[src/rtl/branch_predict_unit.sv]
// Branch unit: direct-mapped BTB with 2-bit counters (predict) plus branch resolve/update.
// Latency: prediction is combinational; resolve outputs and BTB update land one cycle after res_valid.
// Backpressure: none; accepts a resolve every cycle. `define BRANCH_STATS_EN adds branch/mispredict counters.
module branch_predict_unit #(
  parameter int PC_W  = 19,
  parameter int OFF_W = 15,
  parameter int OPC_W = 5,
  parameter int IDX_W = 4
) (
  input  logic             clk,
  input  logic             rst_n,
  input  logic [PC_W-1:0]  fetch_pc,
  output logic             pred_taken,
  output logic [PC_W-1:0]  pred_target,
  input  logic             res_valid,
  input  logic [OPC_W-1:0] res_opcode,
  input  logic             res_zero,
  input  logic             res_ovf_a,
  input  logic             res_ovf_s,
  input  logic [PC_W-1:0]  res_pc,
  input  logic [OFF_W-1:0] res_offset,
  input  logic             res_pred_taken,
  input  logic [PC_W-1:0]  res_pred_target,
  output logic             mispredict,
  output logic [PC_W-1:0]  redirect_pc,
  output logic             br_taken,
  output logic             br_valid
`ifdef BRANCH_STATS_EN
  ,
  output logic [31:0]      stat_branches,
  output logic [31:0]      stat_mispredicts
`endif
);

  localparam int ENT   = 1 << IDX_W;
  localparam int TAG_W = PC_W - IDX_W;

  localparam logic [OPC_W-1:0] OP_JMP = OPC_W'(5'b01010);
  localparam logic [OPC_W-1:0] OP_BZO = OPC_W'(5'b01011);
  localparam logic [OPC_W-1:0] OP_BNZ = OPC_W'(5'b01100);

  // BTB storage
  logic             r_vld [ENT];
  logic [TAG_W-1:0] r_tag [ENT];
  logic [PC_W-1:0]  r_tgt [ENT];
  logic [1:0]       r_cnt [ENT];

  // Fetch-side lookup
  logic [IDX_W-1:0] w_f_idx;
  logic [TAG_W-1:0] w_f_tag;
  logic             w_f_hit;

  assign w_f_idx     = fetch_pc[IDX_W-1:0];
  assign w_f_tag     = fetch_pc[PC_W-1:IDX_W];
  assign w_f_hit     = r_vld[w_f_idx] && (r_tag[w_f_idx] == w_f_tag);
  assign pred_taken  = w_f_hit & r_cnt[w_f_idx][1];
  assign pred_target = pred_taken ? r_tgt[w_f_idx] : '0;

  // Resolve-side datapath
  logic [IDX_W-1:0] w_r_idx;
  logic [TAG_W-1:0] w_r_tag;
  logic             w_r_hit;
  logic [1:0]       w_r_cnt;
  logic [PC_W-1:0]  w_off_sext;
  logic [PC_W-1:0]  w_target;
  logic [PC_W-1:0]  w_fall;
  logic             w_is_br;
  logic             w_taken;
  logic             w_mis;
  logic [1:0]       w_cnt_next;

  assign w_r_idx    = res_pc[IDX_W-1:0];
  assign w_r_tag    = res_pc[PC_W-1:IDX_W];
  assign w_r_hit    = r_vld[w_r_idx] && (r_tag[w_r_idx] == w_r_tag);
  assign w_r_cnt    = r_cnt[w_r_idx];
  assign w_off_sext = PC_W'($signed(res_offset));
  assign w_target   = res_pc + w_off_sext;
  assign w_fall     = res_pc + PC_W'(1);

  // Branch classification and condition evaluation
  always_comb begin
    w_is_br = 1'b0;
    w_taken = 1'b0;
    case (res_opcode)
      OP_JMP: begin w_is_br = 1'b1; w_taken = 1'b1; end
      OP_BZO: begin w_is_br = 1'b1; w_taken = res_zero | res_ovf_a; end
      OP_BNZ: begin w_is_br = 1'b1; w_taken = ~res_zero | res_ovf_s; end
      default: begin w_is_br = 1'b0; w_taken = 1'b0; end
    endcase
  end

  // A non-branch that was predicted taken is a stale BTB alias and must also redirect
  assign w_mis = res_valid &
                 ((w_is_br & ((w_taken != res_pred_taken) |
                              (w_taken & res_pred_taken & (res_pred_target != w_target)))) |
                  (~w_is_br & res_pred_taken));

  // Next counter: saturate on hit, seed weakly toward the outcome on replacement
  always_comb begin
    w_cnt_next = w_taken ? 2'b10 : 2'b01;
    if (w_r_hit) begin
      if (w_taken) w_cnt_next = (w_r_cnt == 2'b11) ? 2'b11 : w_r_cnt + 2'd1;
      else         w_cnt_next = (w_r_cnt == 2'b00) ? 2'b00 : w_r_cnt - 2'd1;
    end
  end

  // BTB update on resolved branches, invalidation on stale aliases
  always_ff @(posedge clk or negedge rst_n) begin
    if (!rst_n) begin
      for (int i = 0; i < ENT; i++) begin
        r_vld[i] <= 1'b0;
        r_tag[i] <= '0;
        r_tgt[i] <= '0;
        r_cnt[i] <= 2'b01;
      end
    end else if (res_valid) begin
      if (w_is_br) begin
        r_vld[w_r_idx] <= 1'b1;
        r_tag[w_r_idx] <= w_r_tag;
        r_tgt[w_r_idx] <= w_target;
        r_cnt[w_r_idx] <= w_cnt_next;
      end else if (res_pred_taken) begin
        r_vld[w_r_idx] <= 1'b0;
      end
    end
  end

  // Registered resolve outputs; redirect_pc holds when there is no mispredict
  always_ff @(posedge clk or negedge rst_n) begin
    if (!rst_n) begin
      mispredict  <= 1'b0;
      redirect_pc <= '0;
      br_taken    <= 1'b0;
      br_valid    <= 1'b0;
    end else begin
      br_valid   <= res_valid;
      mispredict <= w_mis;
      if (res_valid) br_taken <= w_taken;
      if (w_mis) redirect_pc <= (w_is_br & w_taken) ? w_target : w_fall;
    end
  end

`ifdef BRANCH_STATS_EN
  // Free-running statistics, wrapping at 2**32
  always_ff @(posedge clk or negedge rst_n) begin
    if (!rst_n) begin
      stat_branches    <= '0;
      stat_mispredicts <= '0;
    end else begin
      if (res_valid & w_is_br) stat_branches <= stat_branches + 32'd1;
      if (w_mis) stat_mispredicts <= stat_mispredicts + 32'd1;
    end
  end
`endif

endmodule
[config.mk]
export PLATFORM = asap7
export DESIGN_NAME = branch_predict_unit
export DESIGN_NICKNAME = d
export VERILOG_FILES = /design/src/rtl/branch_predict_unit.sv
export SDC_FILE = /design/constraint.sdc
export NUM_CORES = 1
export LEC_CHECK = 0
export BUFFER_PORTS_ARGS = -buffer_cell BUFx2_ASAP7_75t_R
export CAP_MARGIN = 20
export CORE_MARGIN = 3
export CORE_UTILIZATION = 41
export CORNER = TC
export DETAILED_ROUTE_END_ITERATION = 16
export GPL_ROUTABILITY_DRIVEN = 0
export PLACE_DENSITY = 0.7
export SYNTH_ARGS = -nofsm -noshare
export SYNTH_HDL_FRONTEND = slang
export SYNTH_SLANG_ARGS = --single-unit
[constraint.sdc]
# times in ps, capacitances in fF
create_clock -name clk -period 990 [get_ports clk]
set_input_delay 198 -clock clk [delete_from_list [all_inputs] [get_ports clk]]
set_output_delay 198 -clock clk [all_outputs]
set_load 1 [all_outputs]
Word-level counts from Yosys, hierarchy flattened. Index checks and enable logic that the tools add are counted.

Register bits after elaboration: 614. Input bits: 84. Output and inout bits: 42. Logic and storage cells: 152.

$add $sub $neg: 4. Magnitude comparators: 3. Equal/unequal tests: 8. Mux-type cells: 43. Bitwise operators: 18. Reduce and logical (&&, ||, !) cells: 8.

Operators with widths (number): 304-bit bitwise mux (1); 240-bit bitwise mux (1); 15-bit binary-select mux with 4-bit select (2); 19-bit two-way mux (5); 19-bit binary-select mux with 4-bit select (1); 19-bit demux with 4-bit select (1); 15-bit two-way mux (5); 15-bit demux with 4-bit select (1); 32-bit bitwise mux (1); 16-bit two-way mux (2); 15-bit == test (2); 2-bit two-way mux (10); 19-bit by 1-bit adder with 19-bit output, second input constant (1); 19-bit adder (1); 19-bit inequality test (1); 16-bit AND (1); 2-bit binary-select mux with 4-bit select (2); 16-bit inverter (1); 16-bit OR (1); 5-bit by 4-bit == test with 1-bit output, second input constant (3); 5-bit greater-or-equal comparator, second input constant (2); 4-bit inverter with 5-bit output (2); 1-bit binary-select mux with 4-bit select (2); 2-bit demux with 4-bit select (1); 16 further kinds (34).

Longest topological paths before layout. Gate-level depths: netlist of the first run.

Depth in word-level cells: 9. Depth in mapped cells: 20. Mapped depth without buffers: 12.

Worst setup path before layout of the first run. No wires, ideal clock.

Path type: input -> register. From: input res_pc[0]. To: register redirect_pc[0]. Library setup time: 18.7 ps. Data arrival time: 771.3 ps. Data required time: 971.3 ps. Slack: 199.9 ps. Stages: 19. Path buffers: 7. Path through: BUFx6f -> BUFx4f -> BUFx3 -> BUFx2 -> BUFx2 -> NAND2x1 -> FAx1 -> MAJx2 -> MAJx2 -> AO32x1 -> XOR2x2 -> XOR2x2 -> OR5x1 -> OR4x1 -> OR5x1 -> BUFx6f -> NAND2x2 -> BUFx6f -> AO21x2.

Cells in the longest elaborated chain, start to end: 7. Elaborated cells on any way between the ends: 9. Classes of those cells: add/sub: 2; eq/ne: 1; mux: 1; bitwise: 5.

RTL lines: start: declaration (RTL line 20) `input logic [PC_W-1:0] res_pc,`; 19-bit adder (RTL line 77) `assign w_target = res_pc + w_off_sext;`; 19-bit inequality test (RTL line 95) `(w_taken & res_pred_taken & (res_pred_target != w_target)))) |`; 1-bit AND (RTL line 95); 1-bit OR (RTL line 94) `((w_is_br & ((w_taken != res_pred_taken) |`; 1-bit AND (RTL line 94); 1-bit OR (RTL line 95); 1-bit AND (RTL line 93) `assign w_mis = res_valid &`; end signal: assignment (RTL line 139) `if (w_mis) redirect_pc <= (w_is_br & w_taken) ? w_target : w_fall;`; end: declaration (RTL line 25) `output logic [PC_W-1:0] redirect_pc,`.

Several ways; a longest one is shown, not always the timed one. A chain may end at the register's enable or synchronous reset.

Worst setup path in the final report of the first run.
From: input fetch_pc[1]. To: output pred_target[12].

Cells in the longest elaborated chain, start to end: 8. Elaborated cells on any way between the ends: 17. Classes of those cells: eq/ne: 1; mux: 13; bitwise: 2; reduce/logical: 1.

RTL lines: start: declaration (RTL line 12) `input logic [PC_W-1:0] fetch_pc,`; 4-bit inverter with 5-bit output (not written as such) (*) (RTL line 55, 56, 57); 15-bit binary-select mux with 4-bit select (RTL line 55) `assign w_f_hit = r_vld[w_f_idx] && (r_tag[w_f_idx] == w_f_tag);`; 15-bit two-way mux (not written as such) (2 in series) (RTL line 55); 15-bit == test (RTL line 55); 1-bit logical AND (RTL line 55); 1-bit AND (RTL line 56) `assign pred_taken = w_f_hit & r_cnt[w_f_idx][1];`; 19-bit two-way mux (*) (RTL line 57) `assign pred_target = pred_taken ? r_tgt[w_f_idx] : '0;`; end: declaration (RTL line 14) `output logic [PC_W-1:0] pred_target,`.

Mark *: on every way between the ends. The rest lies on a longest branch, timed or not. The select of a mux whose other input is x is not followed.

==> impl_results.md, run 1 <==
* Reg clk slew, reported paths at approximately 16 ps
* Status: complete, but fails checks
* Core Region at between 0.001 and 0.0015 mm²
* Hold_buf cts at 0
* Post-CTS resize count at 0
* Crit-path cells: BUFx6f, INVx3, OA211x2, OR3x1, OA211x2, AO21x1, XOR2x2, OR5x1, OR5x1, NOR2x1, BUFx3, OA21x2, BUFx2
* #FFs+latches synth at roughly 610
* CP required at between 700 and 800 ps
* Slew HR at -0.0432
* Startpoint types: primary input
* Slew Limit Fails at 21
* Largest family of logic cells by synthesized area: compound AO/OA/AOI/OAI gates
* Routed Antenna Nets at 0
* Final hold viol count at 0
* Fmax at between 1 and 1.5 GHz
* Final setup fails at 0
* Die Wd at 42.7 µm
* NetSw at approximately 570 µW
* Wirelength, routed at 15,800 µm
* Simple-gate share of the synthesized area at 0.231
* Max FO, Critical Path at 48
* Failing checks: max-slew violations
* Post-synthesis cell area at 553 µm²
* Routed len/inst at ~3.2 µm
* Post-synthesis sequential area ratio at 0.421
* Synth Flop Type: DFFASRHQNx1
* Placed cells at 4,941
* All-Layer GR Usage at 0.0997
* Die area at between 0.0015 and 0.002 mm²
* Sw Ratio at 0.325
* TritonCTS buffer count at 36
* Layout area overhead at 7.65%
* Total grt overflow at 0
* Pleak at 0.452 µW
* First-pass GRT wire length at between 20,000 and 25,000 µm
* MaxCap Viol Count at 0
* Crit path time final at just over 900 ps
* Via density at approximately 8.4
* Detailed Place HPWL at ~10,000 µm
* Cells after Synth at between 4,000 and 5,000
* CP Data Arrival Time at 723 ps
* DRC at 0
* Crit path kind: in2out
* H-tree depth at 2
* Iter 0 DRT Violations at around 1,400
* Layout net count at roughly 4,700
* Adder-cell share of the synthesized area at 0.00227
* Post-Syn Area per Cell at between 0.1 and 0.15 µm²
* Slew @ Worst Pin at ~330 ps
* Hold Slack at between 50 and 60 ps
* Max stage delay on crit path at 71 ps
* Total Power at ~1800 µW
* Port-buffer cells at around 130
* Clock share of power at 0.317
* Core Rows at about 140
* Initial core utilization at 0.414
* TritonCTS clock tree: done
* Slowest CP cell: OA211x2
* RSZ-0062 raised after global routing: no
* DR vias at around 42,000
* Postcts setup bufs at 0
* Ports at about 130
* Ys async rst share at 1.00
* CTS Sinks at 614
* Die Y at between 40 and 50 µm
* 1st-pass router iterations at 4
* Period utilisation layout at 0.930
* Critical path's top delay family: compound AO/OA/AOI/OAI gates
* Pwr dens at 2950 mW/mm²
* Yosys warns at 1
* Clk_skew at ~10 ps
* Post-synthesis compound-gate area fraction at 0.243
* Crit path buffers/inverters at 4
* CTS root buf: BUFx8
* Endpoint class of the critical path: primary output
* Setup TNS at 0 ps
* ANT cells at 0
* Hold crit path type: reg2reg
* Sequential Power Share at 0.424
* Final non-filler cell total at 5,009
* Number of global-route vias before repair at ~35,000
* Xor and xnor area share after synthesis at 0.0232
* Number of distinct library cells after synthesis at 44
* Comb power frac at 0.258
* Share of post-route cells with drive strength above 1 at 0.292
* Pin count of the biggest net entering global routing at roughly 160
* Clock Latency Late Sink at 99 ps
* Final core occ at 0.446
* CTS Buffer Depth at 3
* Internal power at roughly 1200 µW
* Max rail drop VDD at approximately 1.9 mV
## cell type report
cell class,instances,area [µm²]
flip-flops and latches,614,233
clock buffers,52,13.3
fillers,6587,741
repair buffers,208,19.6
tie cells,614,26.9
multi-input cells,2820,277
clock inverters,12,1.27
well taps,338,9.86
inverters,351,15.4
## sequential cells by signal, indices dropped and copies added, names as in the netlist
name	flops
mispredict	1
r_cnt	32
br_valid	1
r_tag	240
br_taken	1
r_vld	16
redirect_pc	19
r_tgt	304
## power by group through the flow
stage / clock (µW) / combinational (µW) / sequential (µW)
finish: 557 / 454 / 746
global route: 578 / 473 / 749
CTS: 557 / 447 / 746
detailed placement: 0 / 446 / 760
global placement: 0 / 442 / 760
floorplan: 0 / 375 / 752
## final timing paths
check,cells past startpoint,slack (ps),startpoint,endpoint
worst max-delay path,13,69,fetch_pc[1],pred_target[12]
worst min-delay path,1,58,redirect_pc[11]$_DFFE_PN0P_,redirect_pc[11]$_DFFE_PN0P_
worst max register to register,10,530,r_tag[104]$_DFFE_PN0P_,r_cnt[21]$_DFFE_PN0P_
worst min register to register,1,58,redirect_pc[11]$_DFFE_PN0P_,redirect_pc[11]$_DFFE_PN0P_
max in group asynchronous,3,632,rst_n,r_tgt[218]$_DFFE_PN0P_
min in group asynchronous,1,102,rst_n,r_tag[32]$_DFFE_PN0P_
## kinds of logic (layout without fill, tap and decap cells)
kind of cell / Yosys count / count (layout)
AOI/OAI and AO/OA: 1289 / 1289
xor gates and xnor gates: 80 / 80
adders and majority gates: 9 / 9
buffers and inverters: 735 / 623
DFF: 614 / 614
other: 1 / 614
and+or+nand+nor: 1442 / 1442
## worst reg2reg max path, stage delays in order (launching register included)
cell and delay, ps:
DFFASRHQNx1 73, NAND2x1 13, OA211x2 42, OR3x1 29, OA211x2 41, OR3x1 37, AO22x1 29, OR4x1 50
OR4x1 42, AO22x2 53, OA21x2 40
## Yosys cell counts (4+ instances only)
master       instances  area [µm²]
OR2x2               51        4.46
AND2x2             190        16.6
DFFASRHQNx1        614         233
NOR2x1             193        16.9
NOR3x1               5       0.802
XOR2x2              53        8.50
BUFx6f               5       0.729
AND5x1               6       0.700
XNOR2x2             25        4.01
OR3x1              202        17.7
OR4x1               18        1.84
BUFx2              372        27.1
AOI22x1              5       0.729
OA211x2            401        46.8
AND4x1              24        2.45
AOI21x1             24        2.80
AO221x1              4       0.583
AO211x2              4       0.933
BUFx3                6       0.525
OR5x1                6       0.700
AO21x1             445        38.9
MAJx2                8        1.05
AO31x2               4       0.933
AO21x2              11        1.12
OAI21x1             20        2.33
OA21x2             341        34.8
OAI22x1             10        1.46
NAND2x1            626        54.8
AND3x1             117        10.2
AOI211x1            12        2.10
INVx1              350        15.3
## placed cells by master (no fill, tap or decap), drive strengths merged
cell type  Yosys  routed
INV          351     362
FA             1       1
AO21         456     456
OR3          202     202
NAND2        627     627
DFFASRHQN    614     614
AO31           4       4
AO221          4       4
NAND3          3       3
CKINVDC        0       1
AOI22          5       5
OR5            6       6
AND3         117     117
AOI211        12      12
AOI21         24      24
XNOR2         26      26
AND5           6       6
AND2         190     190
AND4          24      24
XOR2          54      54
MAJ            8       8
AO211          4       4
AO22           4       4
OA21         341     341
OAI22         10      10
OAI21         20      20
NOR3           5       5
OR4           18      18
AOI221         1       1
OA31           1       1
OA211        401     401
TIEHI          1     614
NOR2         193     193
OR2           51      51
AO32           2       2
BUF          384     260
## routing by layer
layer | share of wire | global-route usage | routed length [µm] | vias up
M1 | - | - | - | 14300
M2 | 0.33 | 0.233 | 5270 | 23700
M3 | 0.48 | 0.201 | 7570 | 3649
M4 | 0.16 | 0.0345 | 2490 | 290
M5 | 0.027 | 0.0180 | 433 | 6
M6 | 0.00038 | 0 | 6 | 2
M7 | 0.00038 | 0 | 6 | -
## metrics by stage
stage / setup slack (ps) / instance area [µm²]
3_3_place_gp: 79.5 / 579
6_report: 68.9 / 596
4_1_cts: 80.2 / 594
2_1_floorplan: 200 / 580
5_1_grt: 57.5 / 596
3_5_place_dp: 71.6 / 579
Power figures use the tool's default switching activity.
==> run 2: changes to the inputs <==
CORE_UTILIZATION = 25   (was 41)
PLACE_DENSITY = 0.52   (was 0.7)
==> impl_results.md, run 2 (synthesis results as in run 1) <==
* MaxCap Viol Count at 0
* Layout net count at between 4,000 and 5,000
* RSZ-0062 raised after global routing: no
* Iter 0 DRT Violations at 1,020
* Clk_skew at 13.5 ps
* Placed cells at between 5,000 and 6,000
* CTS root buf: BUFx16f
* Final setup fails at 0
* Number of global-route vias before repair at about 35,000
* Final Instance Area at between 600 and 700 µm²
* Max FFs per register at around 300
* Max stage delay on crit path at 80 ps
* Most flops, register: r_tgt
* Hold crit path type: reg2reg
* Dpl cell area at around 580 µm²
* Initial core utilization at 0.252
* Filler instances at a little under 10,000
* Slew Limit Fails at 27
* R2r endpoint: r_cnt[31]$_DFFE_PN0P_
* Reg clk slew, reported paths at around 15 ps
* Ports at roughly 130
* Internal power at between 1000 and 1500 µW
* Die area at between 0.002 and 0.003 mm²
* CTS Buffer Depth at 3
* Slowest CP cell: INVx3
* H-tree depth at 2
* All-Layer GR Usage at 0.0713
* DR vias at 42,300
* Detailed Place HPWL at roughly 11,000 µm
* Period utilisation layout at 0.984
* Final non-filler cell total at approximately 5,100
* Biggest regs: r_tgt (304), r_tag (240), r_cnt (32)
* Clock Latency Late Sink at ~93 ps
* First-pass GRT wire length at roughly 24,000 µm
* Pleak at 0.461 µW
* DRC at 0
* Routed Antenna Nets at 0
* Crit path buffers/inverters at 4
* CTS Sinks at just over 600
* Comb power frac at 0.241
* Layout area overhead at 9.18%
* Die Y at between 50 and 60 µm
* CP required at between 700 and 800 ps
* Slew @ Worst Pin at approximately 330 ps
* Flop2flop setup slack at about 520 ps
* Pin count of the biggest net entering global routing at around 150
* ANT cells at 0
* Core Region at approximately 0.0022 mm²
* Routed len/inst at roughly 3.5 µm
* Sw Ratio at 0.310
* Setup TNS at 0 ps
* Worst reg-to-reg path cell count at 10
* Share of post-route cells with drive strength above 1 at 0.293
* Most common cell after layout, fill and taps aside: NAND2x1
* Sequential Power Share at 0.390
* 1st-pass router iterations at 4
* Crit path time final at around 1000 ps
* Core Rows at approximately 170
* Die Wd at roughly 53 µm
* CP startpoint: fetch_pc[1]
* Max FO, Critical Path at 65
* Crit-path cells: BUFx6f, INVx3, OA211x2, OR3x1, OA211x2, AO21x1, XOR2x2, OR5x1, OR5x1, NOR2x1, BUFx3, OA21x2, BUFx2
* NetSw at 593 µW
* Pwr dens at around 3200 mW/mm²
* Critical Path End: pred_target[7]
* Status: complete, but fails checks
* TritonCTS clock tree: done
* Final core occ at 0.275
* Via density at ~8.3
* Port-buffer cells at around 130
* Critical path depth at 13
* Failing checks: max-slew violations
* Crit path kind: in2out
* Final hold viol count at 0
* Most frequent cells in the layout: 626 x NAND2x1, 614 x DFFASRHQNx1, 614 x TIEHIx1, 445 x AO21x1, 401 x OA211x2
* TritonCTS buffer count at 37
* Endpoint class of the critical path: primary output
* Clock share of power at 0.369
* Worst R2R Start: r_tag[39]$_DFFE_PN0P_
* Hold Slack at between 50 and 60 ps
* Max rail drop VDD at between 1.5 and 2 mV
* Fmax at 1.03 GHz
* Slew HR at -0.0352
* Total grt overflow at 0
* CP Data Arrival Time at between 700 and 800 ps
* Critical path's top delay family: buffers and inverters
* Startpoint types: primary input
* Wirelength, routed at around 18,000 µm
-- run 2: final cells by class --
| class | count | area (µm²) | area share |
|---|---|---|---|
| clock inverters | 11 | 2.08 | 0.00345 |
| tie cells | 614 | 26.9 | 0.0445 |
| flip-flops and latches | 614 | 233 | 0.385 |
| multi-input cells | 2820 | 277 | 0.458 |
| inverters | 351 | 15.5 | 0.0256 |
| repair buffers | 206 | 19.3 | 0.0319 |
| well taps | 433 | 12.6 | 0.0209 |
| clock buffers | 55 | 18.4 | 0.0304 |
-- run 2: layer usage --
layer | global-route usage | vias to the layer above | wire (µm)
M1 | - | 14300 | -
M2 | 0.171 | 25000 | 6900
M3 | 0.140 | 2775 | 8250
M4 | 0.0266 | 182 | 2170
M5 | 0.00800 | 6 | 259
M6 | 0.00121 | 0 | 32
M7 | 0 | - | 0
-- run 2: repair_timing --
action,4_1_cts,5_1_grt
endpoints found under the setup margin,0,9
hold buffers,0,0
setup buffers,0,0
resized for setup,0,1
hold endpoints to repair,0,0
-- run 2: power groups by stage --
stage | combinational (µW) | sequential (µW) | clock (µW)
6_report | 461 | 746 | 707
5_1_grt | 482 | 749 | 736
4_1_cts | 456 | 746 | 714
3_5_place_dp | 454 | 760 | 0
3_3_place_gp | 453 | 761 | 0
2_1_floorplan | 375 | 752 | 0
-- run 2: how the worst min path moves through the flow --
stage                                            from                          end  slack [ps]  cells past startpoint
after CTS                 redirect_pc[15]$_DFFE_PN0P_  redirect_pc[15]$_DFFE_PN0P_          59                      1
after global routing      redirect_pc[15]$_DFFE_PN0P_  redirect_pc[15]$_DFFE_PN0P_          62                      1
after detailed placement  redirect_pc[15]$_DFFE_PN0P_  redirect_pc[15]$_DFFE_PN0P_          59                      1
after floorplan            redirect_pc[4]$_DFFE_PN0P_   redirect_pc[4]$_DFFE_PN0P_          56                      1
after global placement    redirect_pc[15]$_DFFE_PN0P_  redirect_pc[15]$_DFFE_PN0P_          60                      1
final                     redirect_pc[15]$_DFFE_PN0P_  redirect_pc[15]$_DFFE_PN0P_          59                      1
-- run 2: through the flow --
stage               total power, µW  worst slack (ps)
finish                         1910              15.3
CTS                            1920              37.8
global placement               1210              40.1
global route                   1970              6.77
floorplan                      1130               200
detailed placement             1210              38.3
==> run 3: changes to the inputs <==
CORE_UTILIZATION = 45   (was 25)
PLACE_DENSITY = 0.74   (was 0.52)
==> impl_results.md, run 3 (synthesis results as in run 1) <==
* Final setup fails at 0
* Slew Limit Fails at 70
* Slew @ Worst Pin at 358 ps
* First-pass GRT wire length at 21,700 µm
* TritonCTS clock tree: done
* DR vias at 41,700
* CTS root buf: BUFx8
* Wirelength, routed at around 15,000 µm
* CTS Sinks at a little over 600
* RSZ-0062 raised after global routing: no
* Routed len/inst at a little over 3 µm
* Pleak at between 0.4 and 0.5 µW
* Number of global-route vias before repair at between 30,000 and 40,000
* Core Region at roughly 0.0012 mm²
* Final hold viol count at 0
* Most frequent cells in the layout: 626 x NAND2x1, 614 x DFFASRHQNx1, 614 x TIEHIx1, 445 x AO21x1, 401 x OA211x2
* ANT cells at 0
* Most common cell after layout, fill and taps aside: NAND2x1
* Iter 0 DRT Violations at between 1,000 and 1,500
* Pwr dens at ~3000 mW/mm²
* Startpoint types: primary input
* Die area at approximately 0.0017 mm²
* Pin count of the biggest net entering global routing at about 140
* Port-buffer cells at 125
* Routed Antenna Nets at 0
* MaxCap Viol Count at 0
* Failing checks: max-slew violations
* Flop2flop setup slack at about 530 ps
* Hold Slack at between 50 and 60 ps
* CP required at 792 ps
* Most flops, register: r_tgt
* Setup TNS at 0 ps
* Hold_buf cts at 0
* 1st-pass router iterations at 4
* Crit path time final at about 990 ps
* Postcts setup bufs at 0
* Endpoint class of the critical path: primary output
* Initial core utilization at 0.457
* Period utilisation layout at 0.997
* Hold crit path type: reg2reg
* Die Wd at roughly 41 µm
* Detailed Place HPWL at between 9000 and 10,000 µm
* Crit path kind: in2out
* Fmax at roughly 1 GHz
* Max rail drop VDD at 1.40 mV
* Max FO, Critical Path at between 90 and 100
* Slew HR at -0.118
* Ports at ~130
* Dpl ws at about 40 ps
* Post-CTS resize count at 0
* Core Rows at 128
* Biggest regs: r_tgt (304), r_tag (240), r_cnt (32)
* Via density at ~8.4
* Clock Latency Late Sink at between 90 and 100 ps
* CTS Buffer Depth at 3
* Share of post-route cells with drive strength above 1 at 0.291
* Die Y at 41.1 µm
* TritonCTS buffer count at 35
* Layout net count at 4,718
* Final worst slack at roughly 2.7 ps
* All-Layer GR Usage at 0.103
* H-tree depth at 2
* Layout area overhead at 7.27%
* Max FFs per register at between 300 and 400
* CP Data Arrival Time at 789 ps
* Clk_skew at 11.0 ps
* DRC at 0
* Total grt overflow at 0
* Reg clk slew, reported paths at between 15 and 20 ps
* Status: complete, but fails checks
run 3: changes by cell type in the layout (fill, tap and decap cells not counted), moves of 3 or more:
cell,change
BUFx24,-35
BUFx16f,+26
BUFx8,+6
BUFx3,-3
BUFx6f,+3
INVx3,-3
run 3: where the power goes:
group	total [µW]	internal (µW)	switching (µW)
clock	581	315	267
combinational	451	211	240
sequential	746	688	57.9
run 3: final timing paths:
| kind | cells after the start | to | from |
|---|---|---|---|
| worst max-delay path | 13 | pred_target[17] | fetch_pc[0] |
| max in group asynchronous | 2 | r_cnt[14]$_DFFE_PN1P_ | rst_n |
| min in group asynchronous | 1 | r_tgt[224]$_DFFE_PN0P_ | rst_n |
| worst min register to register | 1 | redirect_pc[3]$_DFFE_PN0P_ | redirect_pc[3]$_DFFE_PN0P_ |
| worst min-delay path | 1 | redirect_pc[3]$_DFFE_PN0P_ | redirect_pc[3]$_DFFE_PN0P_ |
| worst max register to register | 10 | r_cnt[5]$_DFFE_PN0P_ | r_tag[74]$_DFFE_PN0P_ |
run 3: area by class of cell:
class,instances,area [µm²]
Sequential cell,614,233
Tie cell,614,26.9
Clock inverter,4,0.700
Multi-Input combinational cell,2820,277
Tap cell,321,9.36
Timing Repair Buffer,197,16.9
Clock buffer,60,14.9
Inverter,351,15.4
Fill cell,6063,616
run 3: layer usage:
metal / track usage / vias to the layer above / wire, µm
M1: - / 14300 / -
M2: 0.239 / 23200 / 4810
M3: 0.204 / 3890 / 7160
M4: 0.0423 / 330 / 2830
M5: 0.0182 / 22 / 401
M6: 0 / 0 / 35
M7: 0 / - / 0
run 3: stage by stage:
| step | cells | total power, µW | area [µm²] | util |
|---|---|---|---|---|
| floorplan | 4783 | 1130 | 580 | - |
| CTS | 4981 | 1770 | 593 | 0.491 |
| global route | 4981 | 1820 | 593 | 0.491 |
| finish | 4981 | 1780 | 593 | 0.491 |
| detailed placement | 4917 | 1200 | 578 | 0.478 |
| global placement | 4917 | 1200 | 578 | 0.478 |
run 3: worst max-delay path, stage by stage:
cell and delay, ps:
BUFx8 46, INVx1 105, OA211x2 79, AO21x1 23
OA211x2 32, AO21x1 26, XOR2x2 28, OR5x1 48
OR5x1 51, NOR2x1 19, BUFx3 37, OA21x2 31
BUFx2 20
